This design was run with modified .lib files in place of the original ASAP7 PDK's. Gate delays, capacitances and power were changed (see the excerpt below), so these are not the results of the original ASAP7. The PDK's .lef, .gds and wire RC files are unchanged.

## config.mk

```make
export PLATFORM = asap7
export DESIGN_NAME = argmax_stream_reader
export DESIGN_NICKNAME = d
export VERILOG_FILES = /design/src/rtl/argmax_stream_reader.sv
export SDC_FILE = /design/constraint.sdc
export NUM_CORES = 1
export LEC_CHECK = 0
export ABC_CLOCK_PERIOD_IN_PS = 910
export BUFFER_PORTS_ARGS = -buffer_cell BUFx2_ASAP7_75t_R
export CAP_MARGIN = 10
export CORE_MARGIN = 1.5
export CORE_UTILIZATION = 60
export CORNER = TC
export CTS_CLUSTER_DIAMETER = 15
export DETAILED_ROUTE_END_ITERATION = 10
export GPL_ROUTABILITY_DRIVEN = 0
export HOLD_SLACK_MARGIN = 5.0
export PLACE_DENSITY_LB_ADDON = 0.2
export SETUP_SLACK_MARGIN = 40.0
export SYNTH_ARGS = -nofsm -noshare
export SYNTH_HDL_FRONTEND = slang
export SYNTH_SLANG_ARGS = --single-unit
export TC_NLDM_LIB_FILES = /design/modified/asap7sc7p5t_AO_RVT_TT_nldm_211120.lib /design/modified/asap7sc7p5t_INVBUF_RVT_TT_nldm_220122.lib /design/modified/asap7sc7p5t_OA_RVT_TT_nldm_211120.lib /design/modified/asap7sc7p5t_SIMPLE_RVT_TT_nldm_211120.lib /design/modified/asap7sc7p5t_SEQ_RVT_TT_nldm_220123.lib
```

## constraint.sdc

```tcl
# times in ps, capacitances in fF
create_clock -name clk -period 910 [get_ports clk]
set_input_delay 45.5 -clock clk [delete_from_list [all_inputs] [get_ports clk]]
set_output_delay 45.5 -clock clk [all_outputs]
set_load 2 [all_outputs]
```

## src/rtl/argmax_stream_reader.sv

```systemverilog
// argmax_stream_reader
// Consumes a classifier output vector one unsigned element per valid/ready
// beat, tracks the running maximum, and presents the winning class index and
// score on a registered valid/ready result port together with a length-error
// flag.
//
// Ports:
//   clk        rising-edge clock
//   reset      asynchronous, active-high reset
//   in_valid   element beat valid
//   in_ready   block can accept a beat (high whenever accumulating)
//   in_data    element value, unsigned
//   in_last    marks final element of the vector
//   out_valid  result valid, held until out_ready
//   out_ready  downstream accepts result
//   out_class  index of maximum element (lowest index on ties)
//   out_score  value of maximum element
//   out_error  vector length differed from NUM_CLASSES
//   busy       vector in progress or result pending
module argmax_stream_reader #(
    parameter int unsigned NUM_CLASSES = 10,
    parameter int unsigned DATA_WIDTH  = 16,
    parameter int unsigned IDX_WIDTH   = 4
) (
    input  logic                  clk,
    input  logic                  reset,
    input  logic                  in_valid,
    output logic                  in_ready,
    input  logic [DATA_WIDTH-1:0] in_data,
    input  logic                  in_last,
    output logic                  out_valid,
    input  logic                  out_ready,
    output logic [IDX_WIDTH-1:0]  out_class,
    output logic [DATA_WIDTH-1:0] out_score,
    output logic                  out_error,
    output logic                  busy
);

    localparam logic [IDX_WIDTH-1:0] LAST_IDX = IDX_WIDTH'(NUM_CLASSES - 1);

    typedef enum logic {
        ACCUM = 1'b0,
        DONE  = 1'b1
    } state_t;

    state_t                state_q, state_d;
    logic [IDX_WIDTH-1:0]  count_q, count_d;
    logic [DATA_WIDTH-1:0] max_q, max_d;
    logic [IDX_WIDTH-1:0]  max_idx_q, max_idx_d;
    logic                  out_valid_d;
    logic [IDX_WIDTH-1:0]  out_class_d;
    logic [DATA_WIDTH-1:0] out_score_d;
    logic                  out_error_d;

    // Winner including the current beat; the first beat always seeds it.
    logic [DATA_WIDTH-1:0] cand_max;
    logic [IDX_WIDTH-1:0]  cand_idx;

    always_comb begin
        cand_max = max_q;
        cand_idx = max_idx_q;
        if (count_q == '0) begin
            cand_max = in_data;
            cand_idx = '0;
        end else if (in_data > max_q) begin
            cand_max = in_data;
            cand_idx = count_q;
        end
    end

    // Next-state and next-output logic.
    always_comb begin
        state_d     = state_q;
        count_d     = count_q;
        max_d       = max_q;
        max_idx_d   = max_idx_q;
        out_valid_d = out_valid;
        out_class_d = out_class;
        out_score_d = out_score;
        out_error_d = out_error;

        case (state_q)
            ACCUM: begin
                if (in_valid) begin
                    max_d     = cand_max;
                    max_idx_d = cand_idx;
                    if (in_last || (count_q == LAST_IDX)) begin
                        // Short vector ends on in_last early; overlong is cut
                        // at NUM_CLASSES with in_last still low.
                        out_valid_d = 1'b1;
                        out_class_d = cand_idx;
                        out_score_d = cand_max;
                        out_error_d = in_last ? (count_q != LAST_IDX) : 1'b1;
                        state_d     = DONE;
                        count_d     = '0;
                    end else begin
                        count_d = count_q + IDX_WIDTH'(1);
                    end
                end
            end
            DONE: begin
                if (out_ready) begin
                    out_valid_d = 1'b0;
                    state_d     = ACCUM;
                end
            end
            default: state_d = ACCUM;
        endcase
    end

    // State and datapath registers.
    always_ff @(posedge clk or posedge reset) begin
        if (reset) begin
            state_q   <= ACCUM;
            count_q   <= '0;
            max_q     <= '0;
            max_idx_q <= '0;
            out_valid <= 1'b0;
            out_class <= '0;
            out_score <= '0;
            out_error <= 1'b0;
        end else begin
            state_q   <= state_d;
            count_q   <= count_d;
            max_q     <= max_d;
            max_idx_q <= max_idx_d;
            out_valid <= out_valid_d;
            out_class <= out_class_d;
            out_score <= out_score_d;
            out_error <= out_error_d;
        end
    end

    // Both decoded straight from registered state.
    assign in_ready = (state_q == ACCUM);
    assign busy     = ((state_q == ACCUM) && (count_q != '0)) || (state_q == DONE);

endmodule

```

## asap7_excerpts/config.mk

```make
# Excerpt of asap7/config.mk
# The design's config.mk overrides what is set with ?=.
export DONT_USE_CELLS          = *x1p*_ASAP7* *xp*_ASAP7*
export DONT_USE_CELLS          += SDF* ICG*
export MIN_ROUTING_LAYER       ?= M2
export MIN_CLK_ROUTING_LAYER   ?= M4
export MAX_ROUTING_LAYER       ?= M7
```

## asap7_excerpts/tech.lef

```lef
# Excerpt of asap7/lef/asap7_tech_1x_201209.lef
LAYER M2
  TYPE ROUTING ;
  DIRECTION HORIZONTAL ;
  WIDTH 0.018 ;
  PITCH 0.045 0.036 ;
END M2
LAYER M3
  TYPE ROUTING ;
  DIRECTION VERTICAL ;
  PITCH 0.036 ;
  WIDTH 0.018 ;
END M3
LAYER M4
  TYPE ROUTING ;
  DIRECTION HORIZONTAL ;
  PITCH 0.048 ;
  WIDTH 0.024 ;
END M4
LAYER M5
  TYPE ROUTING ;
  DIRECTION VERTICAL ;
  PITCH 0.048 ;
  WIDTH 0.024 ;
END M5
LAYER M6
  TYPE ROUTING ;
  DIRECTION HORIZONTAL ;
  PITCH 0.064 ;
  WIDTH 0.032 ;
END M6
LAYER M7
  TYPE ROUTING ;
  DIRECTION VERTICAL ;
  PITCH 0.064 ;
  WIDTH 0.032 ;
  TYPE ROUTING ;
  DIRECTION VERTICAL ;
END M7
# Excerpt of asap7/lef/asap7sc7p5t_28_R_1x_220121a.lef
SITE asap7sc7p5t
  CLASS CORE ;
  SIZE 0.054 BY 0.270 ;
END asap7sc7p5t
```

## asap7_excerpts/setRC.tcl

```tcl
# Excerpt of asap7/setRC.tcl
# Resistance in kohm and capacitance in fF, per um of wire. Final timing uses extracted values instead.
set_layer_rc -layer M2 -resistance 4.62311E-02 -capacitance 1.84542E-01
set_layer_rc -layer M3 -resistance 3.63251E-02 -capacitance 1.53955E-01
set_layer_rc -layer M4 -resistance 2.03083E-02 -capacitance 1.89434E-01
set_layer_rc -layer M5 -resistance 1.93005E-02 -capacitance 1.71593E-01
set_layer_rc -layer M6 -resistance 1.18619E-02 -capacitance 1.76146E-01
set_layer_rc -layer M7 -resistance 1.25311E-02 -capacitance 1.47030E-01
set_wire_rc -signal -resistance 3.23151E-02 -capacitance 1.73323E-01
set_wire_rc -clock -resistance 5.13971E-02 -capacitance 1.44549E-01
```

## asap7_excerpts/modified/cells.lib

```liberty
/* Modified .lib (not the original ASAP7 values) */
/* An excerpt, not the whole library; the values are the modified ones that the flow read. It holds,
   for a selection of cell families, the type with the most total area after synthesis of run 1.
   Some cells of the worst setup path after synthesis of run 1 are included. Some of that path's
   arcs have their delay table, with only the index points near the path's slews and loads. Where
   several tables fit an arc's edges, the slowest sets its delay; tables that set no delay on this
   path are left out. Further tables are examples, with their first few index points only. Units and
   nominal conditions, the same in each file, are given once. Everything else is left out. */
/* /design/modified/asap7sc7p5t_AO_RVT_TT_nldm_211120.lib (modified) */
library (asap7sc7p5t_AO_RVT_TT_nldm_211120) {
  delay_model : table_lookup;
  capacitive_load_unit (1,ff);
  leakage_power_unit : "1pW";
  time_unit : "1ps";
  voltage_unit : "1V";
  input_threshold_pct_fall : 50;
  input_threshold_pct_rise : 50;
  nom_voltage : 0.7;
  output_threshold_pct_fall : 50;
  output_threshold_pct_rise : 50;
  slew_lower_threshold_pct_fall : 10;
  slew_lower_threshold_pct_rise : 10;
  slew_upper_threshold_pct_fall : 90;
  slew_upper_threshold_pct_rise : 90;
  lu_table_template (delay_template_7x7_x1) {
    variable_1 : input_net_transition;
    variable_2 : total_output_net_capacitance;
  }
  power_lut_template (power_template_7x7_x1) {
    variable_1 : input_transition_time;
    variable_2 : total_output_net_capacitance;
  }
  cell (AO221x1_ASAP7_75t_R) {
    area : 0.1458;
    pin (Y) {
      direction : output;
      function : "(A1 * A2) + (B1 * B2) + (C)";
      timing () {
        related_pin : "B2";
        timing_sense : positive_unate;
        timing_type : combinational;
        when : "(A1 * !A2 * B1 * !C)";
        cell_fall (delay_template_7x7_x1) {
          index_1 ("5, 10, 20");
          index_2 ("0.72, 1.44");
          values ( \
            "39.2985, 44.4504", \
            "41.0802, 46.2219", \
            "45.1587, 50.3085" \
          );
        }
      }
    }
    pin (A1) {
      direction : input;
      capacitance : 0.490786;
    }
    pin (A2) {
      direction : input;
      capacitance : 0.45511;
    }
    pin (B1) {
      direction : input;
      capacitance : 0.538549;
    }
    pin (B2) {
      direction : input;
      capacitance : 0.504352;
    }
    pin (C) {
      direction : input;
      capacitance : 0.500924;
    }
  }
  cell (AOI22x1_ASAP7_75t_R) {
    area : 0.1458;
    leakage_power () {
      value : 126.966;
    }
    pin (Y) {
      direction : output;
      function : "(!A1 * !B1) + (!A1 * !B2) + (!A2 * !B1) + (!A2 * !B2)";
      internal_power () {
        related_pin : "B2";
        when : "(!A1 * !A2 * B1)";
        rise_power (power_template_7x7_x1) {
          index_1 ("5, 10");
          index_2 ("0.72, 1.44");
          values ( \
            "0.474576, 0.479054", \
            "0.465444, 0.470986" \
          );
        }
      }
    }
    pin (A1) {
      direction : input;
      capacitance : 1.1141;
    }
    pin (A2) {
      direction : input;
      capacitance : 1.25369;
    }
    pin (B1) {
      direction : input;
      capacitance : 1.01655;
    }
    pin (B2) {
      direction : input;
      capacitance : 1.1662;
    }
  }
}
/* /design/modified/asap7sc7p5t_INVBUF_RVT_TT_nldm_220122.lib (modified) */
library (asap7sc7p5t_INVBUF_RVT_TT_nldm_211120) {
  lu_table_template (delay_template_7x7_x1) {
    variable_1 : input_net_transition;
    variable_2 : total_output_net_capacitance;
  }
  power_lut_template (power_template_7x7_x1) {
    variable_1 : input_transition_time;
    variable_2 : total_output_net_capacitance;
  }
  cell (BUFx2_ASAP7_75t_R) {
    area : 0.0729;
    leakage_power () {
      value : 91.4054;
    }
    pin (Y) {
      direction : output;
      function : "A";
    }
    pin (A) {
      direction : input;
      capacitance : 0.470166;
    }
  }
  cell (BUFx3_ASAP7_75t_R) {
    area : 0.08748;
    pin (Y) {
      direction : output;
      function : "A";
      timing () {
        related_pin : "A";
        timing_sense : positive_unate;
        timing_type : combinational;
        cell_rise (delay_template_7x7_x1) {
          index_1 ("20, 40, 80, 160");
          index_2 ("5.76, 11.52");
          values ( \
            "31.2748, 40.323", \
            "37.5022, 46.6645", \
            "45.8874, 55.0567", \
            "57.2625, 66.4526" \
          );
        }
      }
    }
    pin (A) {
      direction : input;
      capacitance : 0.554039;
    }
  }
  cell (INVx1_ASAP7_75t_R) {
    area : 0.04374;
    leakage_power () {
      value : 25.5794;
    }
    pin (Y) {
      direction : output;
      function : "!A";
      timing () {
        related_pin : "A";
        timing_sense : negative_unate;
        timing_type : combinational;
        cell_rise (delay_template_7x7_x1) {
          index_1 ("5, 10");
          index_2 ("0.72, 1.44, 2.88");
          values ( \
            "7.94322, 11.3174, 17.9118", \
            "10.0043, 13.3583, 19.9098" \
          );
        }
      }
      internal_power () {
        related_pin : "A";
        rise_power (power_template_7x7_x1) {
          index_1 ("5, 10, 20");
          index_2 ("0.72, 1.44");
          values ( \
            "0.130086, 0.13349", \
            "0.124374, 0.127585", \
            "0.122371, 0.1244" \
          );
        }
      }
    }
    pin (A) {
      direction : input;
      capacitance : 0.818305;
    }
  }
}
/* /design/modified/asap7sc7p5t_OA_RVT_TT_nldm_211120.lib (modified) */
library (asap7sc7p5t_OA_RVT_TT_nldm_211120) {
  lu_table_template (delay_template_7x7_x1) {
    variable_1 : input_net_transition;
    variable_2 : total_output_net_capacitance;
  }
  cell (OA211x2_ASAP7_75t_R) {
    area : 0.11664;
    pin (Y) {
      direction : output;
      function : "(A1 * B * C) + (A2 * B * C)";
      timing () {
        related_pin : "C";
        timing_sense : positive_unate;
        timing_type : combinational;
        when : "(A1 * A2 * B)";
        cell_fall (delay_template_7x7_x1) {
          index_1 ("5, 10");
          index_2 ("1.44, 2.88, 5.76");
          values ( \
            "36.2657, 40.2395, 46.5654", \
            "37.8749, 41.8719, 48.1832" \
          );
        }
      }
    }
    pin (A1) {
      direction : input;
      capacitance : 0.580829;
    }
    pin (A2) {
      direction : input;
      capacitance : 0.615121;
    }
    pin (B) {
      direction : input;
      capacitance : 0.468636;
    }
    pin (C) {
      direction : input;
      capacitance : 0.4813;
    }
  }
  cell (OA21x2_ASAP7_75t_R) {
    area : 0.10206;
    leakage_power () {
      value : 152.927;
    }
    pin (Y) {
      direction : output;
      function : "(A1 * B) + (A2 * B)";
    }
    pin (A1) {
      direction : input;
      capacitance : 0.660074;
    }
    pin (A2) {
      direction : input;
      capacitance : 0.69602;
    }
    pin (B) {
      direction : input;
      capacitance : 0.681458;
    }
  }
}
/* /design/modified/asap7sc7p5t_SIMPLE_RVT_TT_nldm_211120.lib (modified) */
library (asap7sc7p5t_SIMPLE_RVT_TT_nldm_211120) {
  lu_table_template (delay_template_7x7_x1) {
    variable_1 : input_net_transition;
    variable_2 : total_output_net_capacitance;
  }
  cell (AND3x1_ASAP7_75t_R) {
    area : 0.08748;
    leakage_power () {
      value : 93.7068;
    }
    pin (Y) {
      direction : output;
      function : "(A * B * C)";
      timing () {
        related_pin : "A";
        timing_sense : positive_unate;
        timing_type : combinational;
        cell_rise (delay_template_7x7_x1) {
          index_1 ("5, 10, 20");
          index_2 ("0.72, 1.44");
          values ( \
            "29.5693, 34.6756", \
            "31.3187, 36.4887", \
            "35.1879, 40.2093" \
          );
        }
      }
    }
    pin (A) {
      direction : input;
      capacitance : 0.583857;
    }
    pin (B) {
      direction : input;
      capacitance : 0.547485;
    }
    pin (C) {
      direction : input;
      capacitance : 0.546767;
    }
  }
  cell (MAJx2_ASAP7_75t_R) {
    area : 0.13122;
    leakage_power () {
      value : 180.91;
    }
    pin (Y) {
      direction : output;
      function : "(A * B) + (A * C) + (B * C)";
      timing () {
        related_pin : "A";
        timing_sense : positive_unate;
        timing_type : combinational;
        cell_rise (delay_template_7x7_x1) {
          index_1 ("5, 10");
          index_2 ("1.44, 2.88");
          values ( \
            "27.0401, 31.8382", \
            "28.8807, 33.6693" \
          );
        }
      }
    }
    pin (A) {
      direction : input;
      capacitance : 0.663356;
    }
    pin (B) {
      direction : input;
      capacitance : 1.25176;
    }
    pin (C) {
      direction : input;
      capacitance : 1.0645;
    }
  }
  cell (NAND2x1_ASAP7_75t_R) {
    area : 0.08748;
    leakage_power () {
      value : 44.7054;
    }
    pin (Y) {
      direction : output;
      function : "(!A) + (!B)";
    }
    pin (A) {
      direction : input;
      capacitance : 0.901067;
    }
    pin (B) {
      direction : input;
      capacitance : 0.901201;
    }
  }
  cell (NAND2x2_ASAP7_75t_R) {
    area : 0.1458;
    pin (Y) {
      direction : output;
      function : "(!A) + (!B)";
      timing () {
        related_pin : "B";
        timing_sense : negative_unate;
        timing_type : combinational;
        cell_rise (delay_template_7x7_x1) {
          index_1 ("20, 40");
          index_2 ("1.44, 2.88, 5.76, 11.52");
          values ( \
            "18.2931, 23.0102, 31.0099, 46.7134", \
            "24.46, 30.7991, 40.9117, 57.136" \
          );
        }
      }
    }
    pin (A) {
      direction : input;
      capacitance : 1.74907;
    }
    pin (B) {
      direction : input;
      capacitance : 1.85596;
    }
  }
  cell (NOR2x1_ASAP7_75t_R) {
    area : 0.08748;
    leakage_power () {
      value : 62.3677;
    }
    pin (Y) {
      direction : output;
      function : "(!A * !B)";
      timing () {
        related_pin : "A";
        timing_sense : negative_unate;
        timing_type : combinational;
        cell_rise (delay_template_7x7_x1) {
          index_1 ("5, 10, 20");
          index_2 ("0.72, 1.44, 2.88");
          values ( \
            "9.02126, 11.7484, 17.1208", \
            "10.4828, 13.2314, 18.6318", \
            "12.8032, 15.8618, 21.2911" \
          );
        }
      }
    }
    pin (A) {
      direction : input;
      capacitance : 1.35184;
    }
    pin (B) {
      direction : input;
      capacitance : 1.37319;
    }
  }
  cell (OR3x1_ASAP7_75t_R) {
    area : 0.08748;
    leakage_power () {
      value : 60.2598;
    }
    pin (Y) {
      direction : output;
      function : "(A) + (B) + (C)";
      timing () {
        related_pin : "A";
        timing_sense : positive_unate;
        timing_type : combinational;
        cell_rise (delay_template_7x7_x1) {
          index_1 ("5, 10");
          index_2 ("0.72, 1.44");
          values ( \
            "19.1588, 23.5656", \
            "21.5718, 25.9703" \
          );
        }
      }
    }
    pin (A) {
      direction : input;
      capacitance : 0.786707;
    }
    pin (B) {
      direction : input;
      capacitance : 0.735572;
    }
    pin (C) {
      direction : input;
      capacitance : 0.735953;
    }
  }
  cell (TIEHIx1_ASAP7_75t_R) {
    area : 0.04374;
    leakage_power () {
      value : 0.824223;
    }
    pin (H) {
      direction : output;
      function : "1";
    }
  }
  cell (XNOR2x2_ASAP7_75t_R) {
    area : 0.16038;
    leakage_power () {
      value : 215.249;
    }
    pin (Y) {
      direction : output;
      function : "(A * B) + (!A * !B)";
    }
    pin (A) {
      direction : input;
      capacitance : 0.87539;
    }
    pin (B) {
      direction : input;
      capacitance : 0.846313;
    }
  }
  cell (XOR2x2_ASAP7_75t_R) {
    area : 0.16038;
    pin (Y) {
      direction : output;
      function : "(A * !B) + (!A * B)";
      timing () {
        related_pin : "A";
        timing_sense : positive_unate;
        timing_type : combinational;
        when : "!B";
        cell_fall (delay_template_7x7_x1) {
          index_1 ("40, 80, 160");
          index_2 ("1.44, 2.88");
          values ( \
            "31.6958, 34.7684", \
            "40.1936, 43.4154", \
            "51.799, 55.3176" \
          );
        }
      }
    }
    pin (A) {
      direction : input;
      capacitance : 0.828753;
    }
    pin (B) {
      direction : input;
      capacitance : 0.874828;
    }
  }
}
/* /design/modified/asap7sc7p5t_SEQ_RVT_TT_nldm_220123.lib (modified) */
library (asap7sc7p5t_SEQ_RVT_TT_nldm_220123) {
  lu_table_template (delay_template_7x7) {
    variable_1 : input_net_transition;
    variable_2 : total_output_net_capacitance;
  }
  power_lut_template (passive_power_template_7x1) {
    variable_1 : input_transition_time;
  }
  cell (DFFASRHQNx1_ASAP7_75t_R) {
    area : 0.37908;
    leakage_power () {
      value : 236.615;
    }
    pin (QN) {
      direction : output;
      function : "IQN";
      timing () {
        related_pin : "CLK";
        timing_sense : non_unate;
        timing_type : rising_edge;
        cell_fall (delay_template_7x7) {
          index_1 ("5, 10");
          index_2 ("1.44, 2.88, 5.76, 11.52");
          values ( \
            "62.2023, 71.9212, 86.2905, 109.418", \
            "64.048, 73.7716, 88.1407, 111.274" \
          );
        }
      }
    }
    pin (CLK) {
      direction : input;
      capacitance : 0.430496;
      internal_power () {
        when : "(!D * !RESETN * !SETN * !QN)";
        rise_power (passive_power_template_7x1) {
          index_1 ("5, 10");
          values ( \
            "0.202931, 0.200722" \
          );
        }
      }
    }
    pin (D) {
      direction : input;
      capacitance : 0.522361;
    }
    pin (RESETN) {
      direction : input;
      capacitance : 0.688005;
    }
    pin (SETN) {
      direction : input;
      capacitance : 1.00389;
    }
    ff (IQN,IQNN) {
      clear : "!SETN";
      clocked_on : "CLK";
      next_state : "!D";
      preset : "!RESETN";
    }
  }
}
```

# results with the modified .lib
## After elaboration in Yosys (flattened, before gate mapping)

Index checks and enable logic that the tools add are counted.

| cells by class | value |
|---|---|
| add/subtract/negate cells | 1 |
| $lt $le $gt $ge | 1 |
| equal/unequal tests | 5 |
| muxes and demuxes | 14 |
| bitwise logic cells | 1 |
| reductions and logical operators | 8 |

Operators with widths:

| kind | number |
|---|---|
| 2-to-1 mux 16 bit | 2 |
| greater-than comparator 16 bit | 1 |
| 2-to-1 mux 4 bit | 3 |
| 2-to-1 mux 1 bit | 7 |
| AND reduction 3 bit | 2 |
| adder 4 x 1 -> 4 bit (second input constant) | 1 |
| == test 4 bit (second input constant) | 1 |
| logical NOT 4 bit | 1 |
| != test 2 bit (second input constant) | 2 |
| != test 4 bit (second input constant) | 1 |
| case mux 1 bit (2 select lines) | 2 |
| nonzero test 4 bit | 1 |
| logical OR 1 bit | 2 |
| != test 2 x 1 -> 1 bit (second input constant) | 1 |
| AND reduction 2 bit | 1 |
| logical AND 1 bit | 1 |
| NOT 1 bit | 1 |

| word-level totals | value |
|---|---|
| bits in registers | 47 |
| input port bits | 21 |
| output and inout port bits | 24 |
| logic and storage cells | 38 |

## Longest topological paths before layout

Gate-level depths: netlist of run 1.

| depth | value |
|---|---|
| word-level depth | 5 |
| gate-level depth with buffers | 10 |
| gate-level depth less buffers | 7 |

## Least setup slack after synthesis of run 1

No wires, ideal clock.

| timing | value |
|---|---|
| path type | reg-to-reg |
| start point | register max_q[11] |
| end point | register max_q[0] |
| setup time | 22.5 ps |
| data arrival time | 404.7 ps |
| data required time | 887.5 ps |
| setup slack | 482.8 ps |
| stages on the path, launching flop included | 9 |
| path buffers | 1 |
| clock period less this slack | 427.2 ps |
| cells stage by stage | DFFASRHQNx1 -> XOR2x2 -> OA211x2 -> AO221x1 -> AO221x1 -> AO221x2 -> NAND2x2 -> BUFx3 -> AO21x2 |

| on the way | value |
|---|---|
| cells in the longest elaborated chain, start to end | 3 |

Ends and longest elaborated chain:

| element | RTL line | RTL |
|---|---|---|
| start, declared | 48 | `logic [DATA_WIDTH-1:0] max_q, max_d;` |
| start signal, assigned | 125 | `max_q <= max_d;` |
| greater-than comparator 16 bit | 65 | `end else if (in_data > max_q) begin` |
| 2-to-1 mux 16 bit | 65 |  |
| 2-to-1 mux 16 bit | 62 | `if (count_q == '0) begin` |

No other way between the ends.
A chain may end at the register's enable or synchronous reset.

## Worst setup path in the final report of run 1

| timing | value |
|---|---|
| start point | register max_q[7] |
| end point | register max_q[8] |

The elaborated chain is that of the path after synthesis.

## Cells and area after synthesis of run 1, for the excerpt's cell types

Instances and area:

| library cell | number | area of all instances (um^2) |
|---|---|---|
| DFFASRHQNx1 | 47 | 17.817 |
| AOI22x1 | 17 | 2.479 |
| INVx1 | 48 | 2.100 |
| OA21x2 | 19 | 1.939 |
| AND3x1 | 21 | 1.837 |
| NAND2x1 | 20 | 1.750 |
| XNOR2x2 | 7 | 1.123 |
| BUFx2 | 15 | 1.094 |
| XOR2x2 | 6 | 0.962 |
| AO221x1 | 6 | 0.875 |
| NOR2x1 | 6 | 0.525 |
| OA211x2 | 4 | 0.467 |
| OR3x1 | 5 | 0.437 |
| BUFx3 | 3 | 0.262 |
| MAJx2 | 2 | 0.262 |
| NAND2x2 | 1 | 0.146 |
| TIEHIx1 | 1 | 0.044 |
| types not in the excerpt (16) | 60 | 6.605 |
| total | 288 | 40.722 |

## Cell delays on the worst setup path before layout of run 1

No wires, ideal clock.

| start of the path | value |
|---|---|
| path type | reg-to-reg |
| clock arrival at the launching flip-flop | 0.0 ps |

Arcs:

| library cell | arc | transitions | slew at the input (ps) | fanout | load capacitance (fF) | cell delay (ps) | output arrival (ps) |
|---|---|---|---|---|---|---|---|
| DFFASRHQNx1 | CLK->QN | rise->fall | 0.0 | 5 | 3.38 | 72.6 | 72.6 |
| XOR2x2 | A->Y | fall->fall | 44.2 | 1 | 0.47 | 30.5 | 103.1 |
| OA211x2 | C->Y | fall->fall | 7.9 | 2 | 1.03 | 36.1 | 139.1 |
| AO221x1 | B2->Y | fall->fall | 13.9 | 1 | 0.46 | 40.8 | 179.9 |
| AO221x1 | A2->Y | fall->fall | 15.3 | 2 | 1.09 | 48.3 | 228.2 |
| AO221x2 | C->Y | fall->fall | 21.1 | 5 | 4.49 | 68.4 | 296.6 |
| NAND2x2 | B->Y | fall->rise | 35.8 | 8 | 4.57 | 34.8 | 331.4 |
| BUFx3 | A->Y | rise->rise | 44.7 | 10 | 5.95 | 38.8 | 370.2 |
| AO21x2 | A2->Y | rise->rise | 25.9 | 1 | 0.52 | 34.4 | 404.7 |

| at the end point | value |
|---|---|
| data arrival time | 404.7 ps |
| data required time | 887.5 ps |
| setup slack | 482.9 ps |

# results with the modified .lib
==> impl_results.md, run 1 <==
* Post-synth top flop: DFFASRHQNx1
* RSZ-0062 raised after global routing: false
* Worst Tran Pin Value at 224 ps
* DR DRC count at 0
* Post-synth cell types at 33
* Hold Crit Depth at 3
* Die H at 11.2 um
* Critical Path Fanout Max at 27
* Period utilization at 0.612
* CP Launch Type: flip-flop
* Area of placed instances at 46.1 um2
* First-pass DRT Iterations at 4
* Pwr per Cell Area at 6330 nW/um2
* Fin worst setup slack at about 350 ps
* Post-cts sizing count at 0
* Die area at ~130 um2
* Flops & latches, synth at 47
* Global-route wire length before repair at 1210 um
* # fillers at between 300 and 400
* Postcts setup bufs at 0
* Compound-Gate Fraction of Synth Area at 0.250
* Core Footprint at 66.5 um2
* Adder-Cell Fraction of Synth Area at 0.00644
* Min-delay src: in_last
* Mean Syn Cell Area at 0.141 um2
* Maximum buffer depth of the clock tree at 2
* Final nets at roughly 390
* Endpoint, Worst Hold: count_q[3]$_DFFE_PP0P_
* Via count at between 2000 and 3000
* Clock transition at path regs at 47 ps
* FF-to-FF path depth at 8
* Sequential area share after synthesis at 0.438
* Finish-stage setup viols at 0
* Row count at 30
* Simple-Gate Fraction of Synth Area at 0.159
* WP data required at between 900 and 1000 ps
* Peak supply drop at between 1000 and 1500 uV
* R2R Path End: max_q[8]$_DFFE_PP0P_
* Design Area, Final at roughly 47 um2
* Post-synthesis cell count at 288
* Worst EP arrival at approximately 600 ps
* Total GRT Usage at 0.0731
* Area grow syn2layout at 15.4%
* Post-DP HPWL at between 500 and 600 um
* Hold Crit Class: in2reg
* Vias in the first global route at ~2600
* Clock latency at the later pin of the worst-skew pair at 64 ps
* Setup TNS at 0 ps
* FF/Latch Area at about 18 um2
* WHS at approximately 13 ps
* GR Overflow Total at 0
* Via density at 6.54
* Final hold vios at 0
* Reg2reg setup slack at 353 ps
* Critical path class: reg2reg
* Chip width at 11.2 um
* Pleak at roughly 0.022 uW
* Reg-to-Reg Start: max_q[7]$_DFFE_PP0P_
* I/O pins at 45
* H-tree levels at 2
* Synthesis Warnings at 1
* Final min period at 557 ps
* Initial DRC count at between 100 and 150
* CTS tree: built
* Slew Limit Fails at 0
* Clk sinks at 47
* Rel. slew slack at 0.301
* Clk_skew at ~6.7 ps
* Largest net degree at the start of global routing at 48
* Inserted Diodes at 0
* Initial Utilization at 0.612
* CTS buffer count at 5
* XOR/XNOR Fraction of Synth Area at 0.0512
* Peak Freq at roughly 1800 MHz
* I/O Buffers at 44
* Largest family of logic cells by synthesized area: compound AO/OA/AOI/OAI gates
* Final WL at 729 um
* Status: complete, no violations
* Multi-input logic area at approximately 19 um2
* Share of cells above drive strength 1 at 0.321
* Setup WS pre-CTS at roughly 360 ps
* Pwr Total at just under 300 uW
* Post-route ant nets at 0
* Drt wl/cell at 1.69 um
* Max Cap Viol at 0
* Root Buffer Master: BUFx2
* Mapped Area at between 40 and 50 um2
* Element type at the critical path end: flip-flop
* Synth async-reset ratio at 1.00
[repair_timing]
item	CTS	global route
endpoints found under the setup margin	0	0
hold buffers	3	0
endpoints found under the hold margin	2	0
[registers in the layout, summed over array words and instances (netlist names)]
register / flops
count_q: 4
out_class: 4
max_idx_q: 4
out_score: 16
max_q: 16
state_q: 1
out_error: 1
out_valid: 1
[worst max-delay path by stage]
stage               slack (ps)                   from              endpoint  cells after the start
global placement           367   max_q[7]$_DFFE_PP0P_  max_q[9]$_DFFE_PP0P_                      8
floorplan                  483  max_q[11]$_DFFE_PP0P_  max_q[0]$_DFFE_PP0P_                      8
detailed placement         360   max_q[7]$_DFFE_PP0P_  max_q[4]$_DFFE_PP0P_                      8
finish                     353   max_q[7]$_DFFE_PP0P_  max_q[8]$_DFFE_PP0P_                      8
global route               342   max_q[7]$_DFFE_PP0P_  max_q[0]$_DFFE_PP0P_                      8
CTS                        357   max_q[7]$_DFFE_PP0P_  max_q[9]$_DFFE_PP0P_                      8
[kinds of logic after synthesis]
logic type / Yosys count
simple gates: 71
other cells: 1
flops: 47
buf+inv: 68
xor+xnor: 13
compound gates: 86
fa+ha+maj: 2
[synth_stat cells (2+ instances only)]
library cell  count  area share
AO221x1           6       0.021
OAI21x1           6       0.017
DFFASRHQNx1      47        0.44
XOR2x2            6       0.024
OAI22x1           3       0.011
MAJx2             2      0.0064
BUFx2            15       0.027
NAND2x1          20       0.043
AOI22x1          17       0.061
OA21x2           19       0.048
AO21x1           11       0.024
OA211x2           4       0.011
OR3x1             5       0.011
BUFx3             3      0.0064
NOR2x1            6       0.013
XNOR2x2           7       0.028
AND3x1           21       0.045
INVx1            48       0.052
AO21x2           10       0.025
AOI21x1           4       0.011
OR5x1             2      0.0057
AND4x1            3      0.0075
AO22x1            3      0.0097
AND2x2           11       0.024
[cells in the final DEF (no fill, tap or decap), types with 3 or more instances in the layout]
cell type | synthesis | layout
XNOR2x2 | 7 | 7
AO22x1 | 3 | 3
AO221x1 | 6 | 6
NAND2x1 | 20 | 20
XOR2x2 | 6 | 6
OAI22x1 | 3 | 3
OR3x1 | 5 | 5
AND4x1 | 3 | 3
NOR2x1 | 6 | 6
TIEHIx1 | 1 | 47
AO21x1 | 11 | 11
AOI22x1 | 17 | 17
DFFASRHQNx1 | 47 | 47
OA211x2 | 4 | 4
AO21x2 | 10 | 10
OA21x2 | 19 | 19
BUFx2 | 15 | 53
AND3x1 | 21 | 21
OAI21x1 | 6 | 6
AOI21x1 | 4 | 4
AND2x2 | 11 | 11
INVx1 | 48 | 47
[worst max-delay path, cell delays in order (launching register included)]
cell and delay, ps:
DFFASRHQNx1 88, XNOR2x2 41, OR5x1 84, AOI21x1 29
OA21x2 28, AO221x2 105, BUFx3 77, AND3x1 46
AO21x2 28
[layout make-up]
cell class,instances,share of cell area
Inverter,48,0.0450
Sequential cell,47,0.379
Tap cell,60,0.0372
Multi-Input combinational cell,172,0.404
Tie cell,47,0.0437
Timing Repair Buffer,49,0.0766
Clock buffer,8,0.0143
[where the power goes]
| group | leakage (uW) | internal [uW] | switching (uW) |
|---|---|---|---|
| registers | 0.00674 | 75.8 | 32.4 |
| clock network | 0.000457 | 7.76 | 18.0 |
| logic | 0.0151 | 77.7 | 85.7 |
[routing by layer]
metal,vias up,part of all wire,global-route usage,wire length [um]
M7,-,0,0,0
M5,0,0.034,0.0212,25
M2,1547,0.37,0.167,269
M3,160,0.50,0.148,365
M6,0,0,0,0
M4,29,0.093,0.0218,68
M1,1084,-,-,-
[per-stage QoR]
stage                     std cells   util
after CTS                       431  0.707
after global routing            431  0.707
after detailed placement        420  0.694
after floorplan                 334      -
final                           431  0.707
after global placement          420  0.694
No activity file was read; power rests on OpenSTA's default activity.
==> run 2: changes to the inputs <==
--- a/config.mk
+++ b/config.mk
@@ -5,11 +5,11 @@
 export SDC_FILE = /design/constraint.sdc
 export NUM_CORES = 1
 export LEC_CHECK = 0
-export ABC_CLOCK_PERIOD_IN_PS = 910
+export ABC_CLOCK_PERIOD_IN_PS = 580
 export BUFFER_PORTS_ARGS = -buffer_cell BUFx2_ASAP7_75t_R
 export CAP_MARGIN = 10
 export CORE_MARGIN = 1.5
-export CORE_UTILIZATION = 60
+export CORE_UTILIZATION = 58
 export CORNER = TC
 export CTS_CLUSTER_DIAMETER = 15
 export DETAILED_ROUTE_END_ITERATION = 10
==> constraint.sdc (replaced) <==
# times in ps, capacitances in fF
create_clock -name clk -period 580 [get_ports clk]
set_input_delay 29 -clock clk [delete_from_list [all_inputs] [get_ports clk]]
set_output_delay 29 -clock clk [all_outputs]
set_load 2 [all_outputs]
# results with the modified .lib
==> impl_results.md, run 2 (synthesized netlist as in run 1, its figures left out) <==
* Die area at 129 um2 (+2.5%)
* Postcts setup bufs at 0 (unchanged)
* H-tree levels at 2 (unchanged)
* Share of cells above drive strength 1 at 0.354 (+0.0331)
* Clock latency at the later pin of the worst-skew pair at 66 ps (+2 ps)
* I/O pins at 45 (unchanged)
* Max Cap Viol at 0 (unchanged)
* Routed wl M4 at 69 um (+1.5%)
* Clk sinks at 47 (unchanged)
* M2 WL at 277 um (+3.0%)
* Clk_skew at 7.70 ps (+1.03 ps)
* GR Overflow Total at 0 (unchanged)
* Row count at 30 (unchanged)
* FF-to-FF path depth at 8 (unchanged)
* Element type at the critical path end: flip-flop
* RSZ-0062 raised after global routing: false
* CP Launch Type: flip-flop
* Post-route ant nets at 0 (unchanged)
* Period utilization at 0.826 (+0.214)
* Chip width at 11.4 um (+1.3%)
* Pleak at 0.0233 uW (+4.6%)
* Root Buffer Master: BUFx2
* DR DRC count at 0 (unchanged)
* Die H at 11.4 um (+1.3%)
* Worst Tran Pin Value at 237 ps (+13.5 ps)
* Via density at 6.46 (-1.2%)
* Final hold vios at 0 (unchanged)
* Area grow syn2layout at 19.1%
* Final WL at 735 um (+0.82%)
* Worst EP arrival at 525 ps (-76 ps)
* Peak supply drop at 3360 uV (+130%)
* Largest net degree at the start of global routing at 48 (unchanged)
* Drt wl/cell at 1.63 um (-3.4%)
* Pwr Total at 472 uW (+59%)
* # fillers at 374 (-0.27%)
* Final min period at 479 ps (-77.9 ps)
* Routed wl M3 at 360 um (-1.4%)
* Maximum buffer depth of the clock tree at 2 (unchanged)
* Max incr delay on CP at 88 ps (-18 ps)
* Inserted Diodes at 0 (unchanged)
* First-pass DRT Iterations at 4 (unchanged)
* Reg2reg setup slack at 101 ps (-252 ps)
* Rel. slew slack at 0.259 (-0.0423)
* Initial Utilization at 0.605 (-0.00796)
* WHS at 8.03 ps (-5.42 ps)
* Clock transition at path regs at 49 ps (+3 ps)
* Initial DRC count at 84 (-27%)
* Core Footprint at 67.4 um2 (+1.3%)
* Commonest non-fill, non-tap cells in the layout: BUFx2 (69), INVx1 (47), DFFASRHQNx1 (47), TIEHIx1 (47), AND3x1 (21)
* Critical-path top delay cell: DFFASRHQNx1
* Peak Freq at 2090 MHz (+16%)
* Final nets at 410 (+4.9%)
* Biggest regs: max_q x16, out_score x16
* CTS tree: built
* Slew Limit Fails at 0 (unchanged)
* CTS buffer count at 5 (unchanged)
* Critical Path Fanout Max at 25 (-7.4%)
* Status: complete, no violations
* Most common cell after layout, fill and taps aside: BUFx2
* Critical path class: reg2reg
* Finish-stage setup viols at 0 (unchanged)
* R2R Path End: max_q[1]$_DFFE_PP0P_
* Setup TNS at 0 ps (unchanged)
* Global-route wire length before repair at 1210 um (about the same)
* Reg-to-Reg Start: max_q[7]$_DFFE_PP0P_
* Hold Crit Class: in2async
* CP Cell Sequence: XNOR2x2 -> OR5x1 -> AOI21x1 -> OA21x2 -> AO221x2 -> BUFx3 -> AND3x1 -> AO21x2
* Pwr per Cell Area at 9730 nW/um2 (+54%)
* Total GRT Usage at 0.0719 (-0.00123)
* Post-DP HPWL at 518 um (-2.6%)
* Via count at 2908 (+3.1%)
* WP data required at 626 ps (-328 ps)
* Vias in the first global route at 2692 (+3.1%)
* I/O Buffers at 44 (unchanged)
## run 2: critical path, delay by kind of cell (launching register included)
kind                   cells  cell delay [ps]
AO/OA/AOI/OAI              4              137
flip-flops                 1               88
buffers and inverters      1               53
AND/OR/NAND/NOR            2              131
XOR/XNOR                   1               41
## run 2: report_power, final
part	internal [uW]	switching [uW]
Combinational	124	135
Sequential	119	50.1
Clock	14.4	29.6
Total	257	215
## run 2: per-layer routing
metal | share of wire | global-route usage | up-vias
M7 | 0 | 0 | -
M4 | 0.094 | 0.0200 | 27
M1 | - | - | 1122
M2 | 0.38 | 0.168 | 1589
M3 | 0.49 | 0.142 | 170
M6 | 0 | 0 | 0
M5 | 0.037 | 0.0220 | 0
## run 2: repair_timing
| item | CTS | global route |
|---|---|---|
| gates resized for setup | 0 | 0 |
| endpoints found under the hold margin | 18 | 0 |
| hold buffers | 20 | 0 |
## run 2: worst max path at each step
stage	start	endpoint	slack, ps	cells past startpoint
5_1_grt	max_q[7]$_DFFE_PP0P_	max_q[1]$_DFFE_PP0P_	90	8
4_1_cts	max_q[7]$_DFFE_PP0P_	max_q[0]$_DFFE_PP0P_	106	8
2_1_floorplan	max_q[11]$_DFFE_PP0P_	max_q[0]$_DFFE_PP0P_	153	8
3_5_place_dp	max_q[7]$_DFFE_PP0P_	max_q[2]$_DFFE_PP0P_	111	8
3_3_place_gp	max_q[5]$_DFFE_PP0P_	max_q[6]$_DFFE_PP0P_	120	8
6_report	max_q[7]$_DFFE_PP0P_	max_q[1]$_DFFE_PP0P_	101	8
## run 2: area by class of cell
class,instances,area (um2),share of cell area
multi-input cells,172,19.0,0.392
flip-flops and latches,47,17.8,0.367
repair buffers,68,5.02,0.103
tie cells,47,2.06,0.0424
clock inverters,1,0.0583,0.00120
well taps,60,1.75,0.0361
inverters,48,2.11,0.0436
clock buffers,7,0.685,0.0141
## run 2: metrics by stage
| step | cells | utilization | setup WS, ps | area (um2) |
|---|---|---|---|---|
| finish | 450 | 0.720 | 101 | 48.5 |
| global route | 450 | 0.720 | 90.4 | 48.5 |
| CTS | 450 | 0.720 | 106 | 48.5 |
| detailed placement | 422 | 0.687 | 111 | 46.3 |
| global placement | 422 | 0.687 | 120 | 46.3 |
| floorplan | 334 | - | 153 | 42.7 |
==> run 3: changes to the inputs <==
--- a/config.mk
+++ b/config.mk
@@ -5,11 +5,12 @@
 export SDC_FILE = /design/constraint.sdc
 export NUM_CORES = 1
 export LEC_CHECK = 0
-export ABC_CLOCK_PERIOD_IN_PS = 580
+export ABC_AREA = 1
+export ABC_CLOCK_PERIOD_IN_PS = 469
 export BUFFER_PORTS_ARGS = -buffer_cell BUFx2_ASAP7_75t_R
 export CAP_MARGIN = 10
 export CORE_MARGIN = 1.5
-export CORE_UTILIZATION = 58
+export CORE_UTILIZATION = 59
 export CORNER = TC
 export CTS_CLUSTER_DIAMETER = 15
 export DETAILED_ROUTE_END_ITERATION = 10
==> constraint.sdc (replaced) <==
# times in ps, capacitances in fF
create_clock -name clk -period 469 [get_ports clk]
set_input_delay 23.45 -clock clk [delete_from_list [all_inputs] [get_ports clk]]
set_output_delay 23.45 -clock clk [all_outputs]
set_load 2 [all_outputs]
# results with the modified .lib
==> impl_results.md, run 3 <==
* DR DRC count at 0 (unchanged)
* Synthesis Warnings at 1 (unchanged)
* Clk sinks at 47 (unchanged)
* I/O Buffers at 44 (unchanged)
* Row count at 34 (+13%)
* Inserted Diodes at 0 (unchanged)
* Hold Crit Class: in2reg
* Rel. slew slack at 0.292 (+0.0330)
* Worst Tran Pin Value at 227 ps (-10.6 ps)
* Die area at 152 um2 (+17%)
* H-tree levels at 2 (unchanged)
* Final cell count without fillers at 548 (+22%)
* Clock latency at the later pin of the worst-skew pair at 66 ps (about the same)
* WP data required at 513 ps (-113 ps)
* Max Cap Viol at 0 (unchanged)
* Mean Syn Cell Area at 0.135 um2 (-4.3%)
* Final nets at 500 (+22%)
* Worst EP arrival at 458 ps (-67 ps)
* FF-to-FF path depth at 11 (+3)
* Biggest regs: max_q x16, out_score x16
* Peak Freq at 2410 MHz (+16%)
* Pleak at 0.0268 uW (+15%)
* # fillers at 462 (+24%)
* Setup TNS at 0 ps (unchanged)
* Synth top area share at 0.348 (-0.0891)
* Most common cell after layout, fill and taps aside: OAI21x1
* Global-route wire length before repair at 1500 um (+24%)
* Post-route ant nets at 0 (unchanged)
* CTS buffer count at 5 (unchanged)
* WHS at 8.20 ps (+0.168 ps)
* Flops & latches, synth at 47 (unchanged)
* Share of cells above drive strength 1 at 0.273 (-0.0809)
* Final hold vios at 0 (unchanged)
* Synth top area cells: DFFASRHQNx1 (35%), OAI21x1 (21%), NAND2x1 (6.3%), NOR2x1 (5.1%), INVx1 (5.0%)
* Pwr per Cell Area at 11600 nW/um2 (+19%)
* Final min period at 414 ps (-65.0 ps)
* Min-delay src: in_data[7]
* GR Overflow Total at 0 (unchanged)
* Endpoint, Worst Hold: out_score[7]$_DFFE_PP0P_
* Slew Limit Fails at 0 (unchanged)
* Clock transition at path regs at 49 ps (about the same)
* Drt wl/cell at 1.61 um (-1.6%)
* Critical Path Fanout Max at 10 (-60%)
* Via count at 3307 (+14%)
* Area grow syn2layout at 12.5%
* Post-synthesis cell count at 378 (+31%)
* Largest net degree at the start of global routing at 48 (unchanged)
* CP Launch Type: flip-flop
* Synth area leader: DFFASRHQNx1
* Maximum buffer depth of the clock tree at 2 (unchanged)
* Commonest non-fill, non-tap cells in the layout: OAI21x1 (90), BUFx2 (68), INVx1 (57)
* R2R Path End: max_q[1]$_DFFE_PP0P_
* Mapped Area at 51.1 um2 (+26%)
* Post-cts sizing count at 0 (unchanged)
* Period utilization at 0.883 (+0.0569)
* Status: complete, no violations
* Routed wl M4 at 72 um (+4.3%)
* Routed wl M3 at 430 um (+19%)
* Initial DRC count at 34 (-60%)
* Final WL at 881 um (+20%)
* Root Buffer Master: BUFx2
* M2 WL at 355 um (+28%)
* Core Footprint at 85.3 um2 (+27%)
* Post-synth cell types at 34 (+3.0%)
* Post-synth top flop: DFFASRHQNx1
* Via density at 6.03 (-6.6%)
* I/O pins at 45 (unchanged)
* Clk_skew at 7.84 ps (+0.140 ps)
* Sequential area share after synthesis at 0.348 (-0.0891)
* Top-count cell post-synth: OAI21x1
* Finish-stage setup viols at 0 (unchanged)
* Final core occ at 0.675 (-0.0450)
* Chip width at 12.3 um (+8.2%)
* Initial Utilization at 0.600 (-0.00485)
* Reg2reg setup slack at 55 ps (-46 ps)
* Synth async-reset ratio at 1.00 (unchanged)
* Die H at 12.3 um (+8.2%)
* Total GRT Usage at 0.0747 (+0.00276)
* Critical path class: reg2reg
* Reg-to-Reg Start: max_q[12]$_DFFE_PP0P_
* Element type at the critical path end: flip-flop
* RSZ-0062 raised after global routing: false
* Post-DP HPWL at 630 um (+22%)
* CTS tree: built
* Most frequent cells after synthesis: OAI21x1 (90), INVx1 (59), DFFASRHQNx1 (47)
* Vias in the first global route at 3251 (+21%)
* Hold Crit Depth at 5
* First-pass DRT Iterations at 3 (-1)
* Peak supply drop at 3130 uV (-6.8%)
* Dpl cells at 518 (+23%)
## run 3: timing repair
item	in CTS	in global routing
setup buffers	0	3
setup endpoints to repair	0	20
hold endpoints to repair	30	1
hold buffers	18	1
## run 3: layout make-up
type,instances,area [um2],share of cell area
tie cells,47,2.06,0.0357
multi-input cells,229,25.5,0.442
repair buffers,75,5.70,0.0991
flip-flops and latches,47,17.8,0.310
clock inverters,2,0.117,0.00203
well taps,68,1.98,0.0345
clock buffers,6,0.802,0.0139
inverters,74,3.62,0.0628
## run 3: through the flow
stage | total power (uW) | setup slack [ps] | instance area (um2)
global placement | 597 | 60.1 | 54.9
global route | 696 | 43.0 | 57.5
floorplan | 577 | 70.1 | 53.1
finish | 665 | 54.7 | 57.5
detailed placement | 600 | 56.7 | 54.9
CTS | 664 | 48.0 | 57.2
## run 3: power breakdown
group / total, uW / internal, uW / switching [uW] / leakage (uW)
logic: 424 / 155 / 269 / 0.0196
clock network: 62.5 / 24.5 / 38.0 / 0.000760
registers: 178 / 131 / 47.4 / 0.00645
## run 3: worst max-delay path by stage
stage                     startpoint                         to  slack (ps)  cells past startpoint
2_1_floorplan  max_q[12]$_DFFE_PP0P_       max_q[7]$_DFFE_PP0P_          70                     11
3_3_place_gp    max_q[9]$_DFFE_PP0P_  out_score[11]$_DFFE_PP0P_          60                     12
3_5_place_dp    max_q[9]$_DFFE_PP0P_   out_score[9]$_DFFE_PP0P_          57                     12
4_1_cts         max_q[9]$_DFFE_PP0P_  out_score[15]$_DFFE_PP0P_          48                     12
5_1_grt        max_q[12]$_DFFE_PP0P_      max_q[15]$_DFFE_PP0P_          43                     11
6_report       max_q[12]$_DFFE_PP0P_       max_q[1]$_DFFE_PP0P_          55                     11
## run 3: cell families after synthesis
group / after synthesis / synth area share
compound gates: 121 / 0.264
buf+inv: 101 / 0.153
simple gates: 91 / 0.181
flops: 47 / 0.348
xor+xnor: 15 / 0.0470
fa+ha+maj: 2 / 0.00542
other cells: 1 / 0.000855
## run 3: routing by layer
metal / GRT usage / vias up / share of wire
M1: - / 1325 / -
M7: 0 / - / 0
M6: 0 / 0 / 0
M3: 0.154 / 144 / 0.49
M4: 0.0206 / 28 / 0.082
M2: 0.171 / 1810 / 0.40
M5: 0.0163 / 0 / 0.026
## run 3: worst max-delay path: stages, from the launching register on
cell and delay [ps]:
DFFASRHQNx1 99, INVx3 21, OAI21x1 29, NOR2x1 22
NAND2x2 28, NOR2x2 20, NAND3x1 27, OAI21x1 35
NAND2x2 25, BUFx3 45, OAI21x1 22, OAI21x1 15
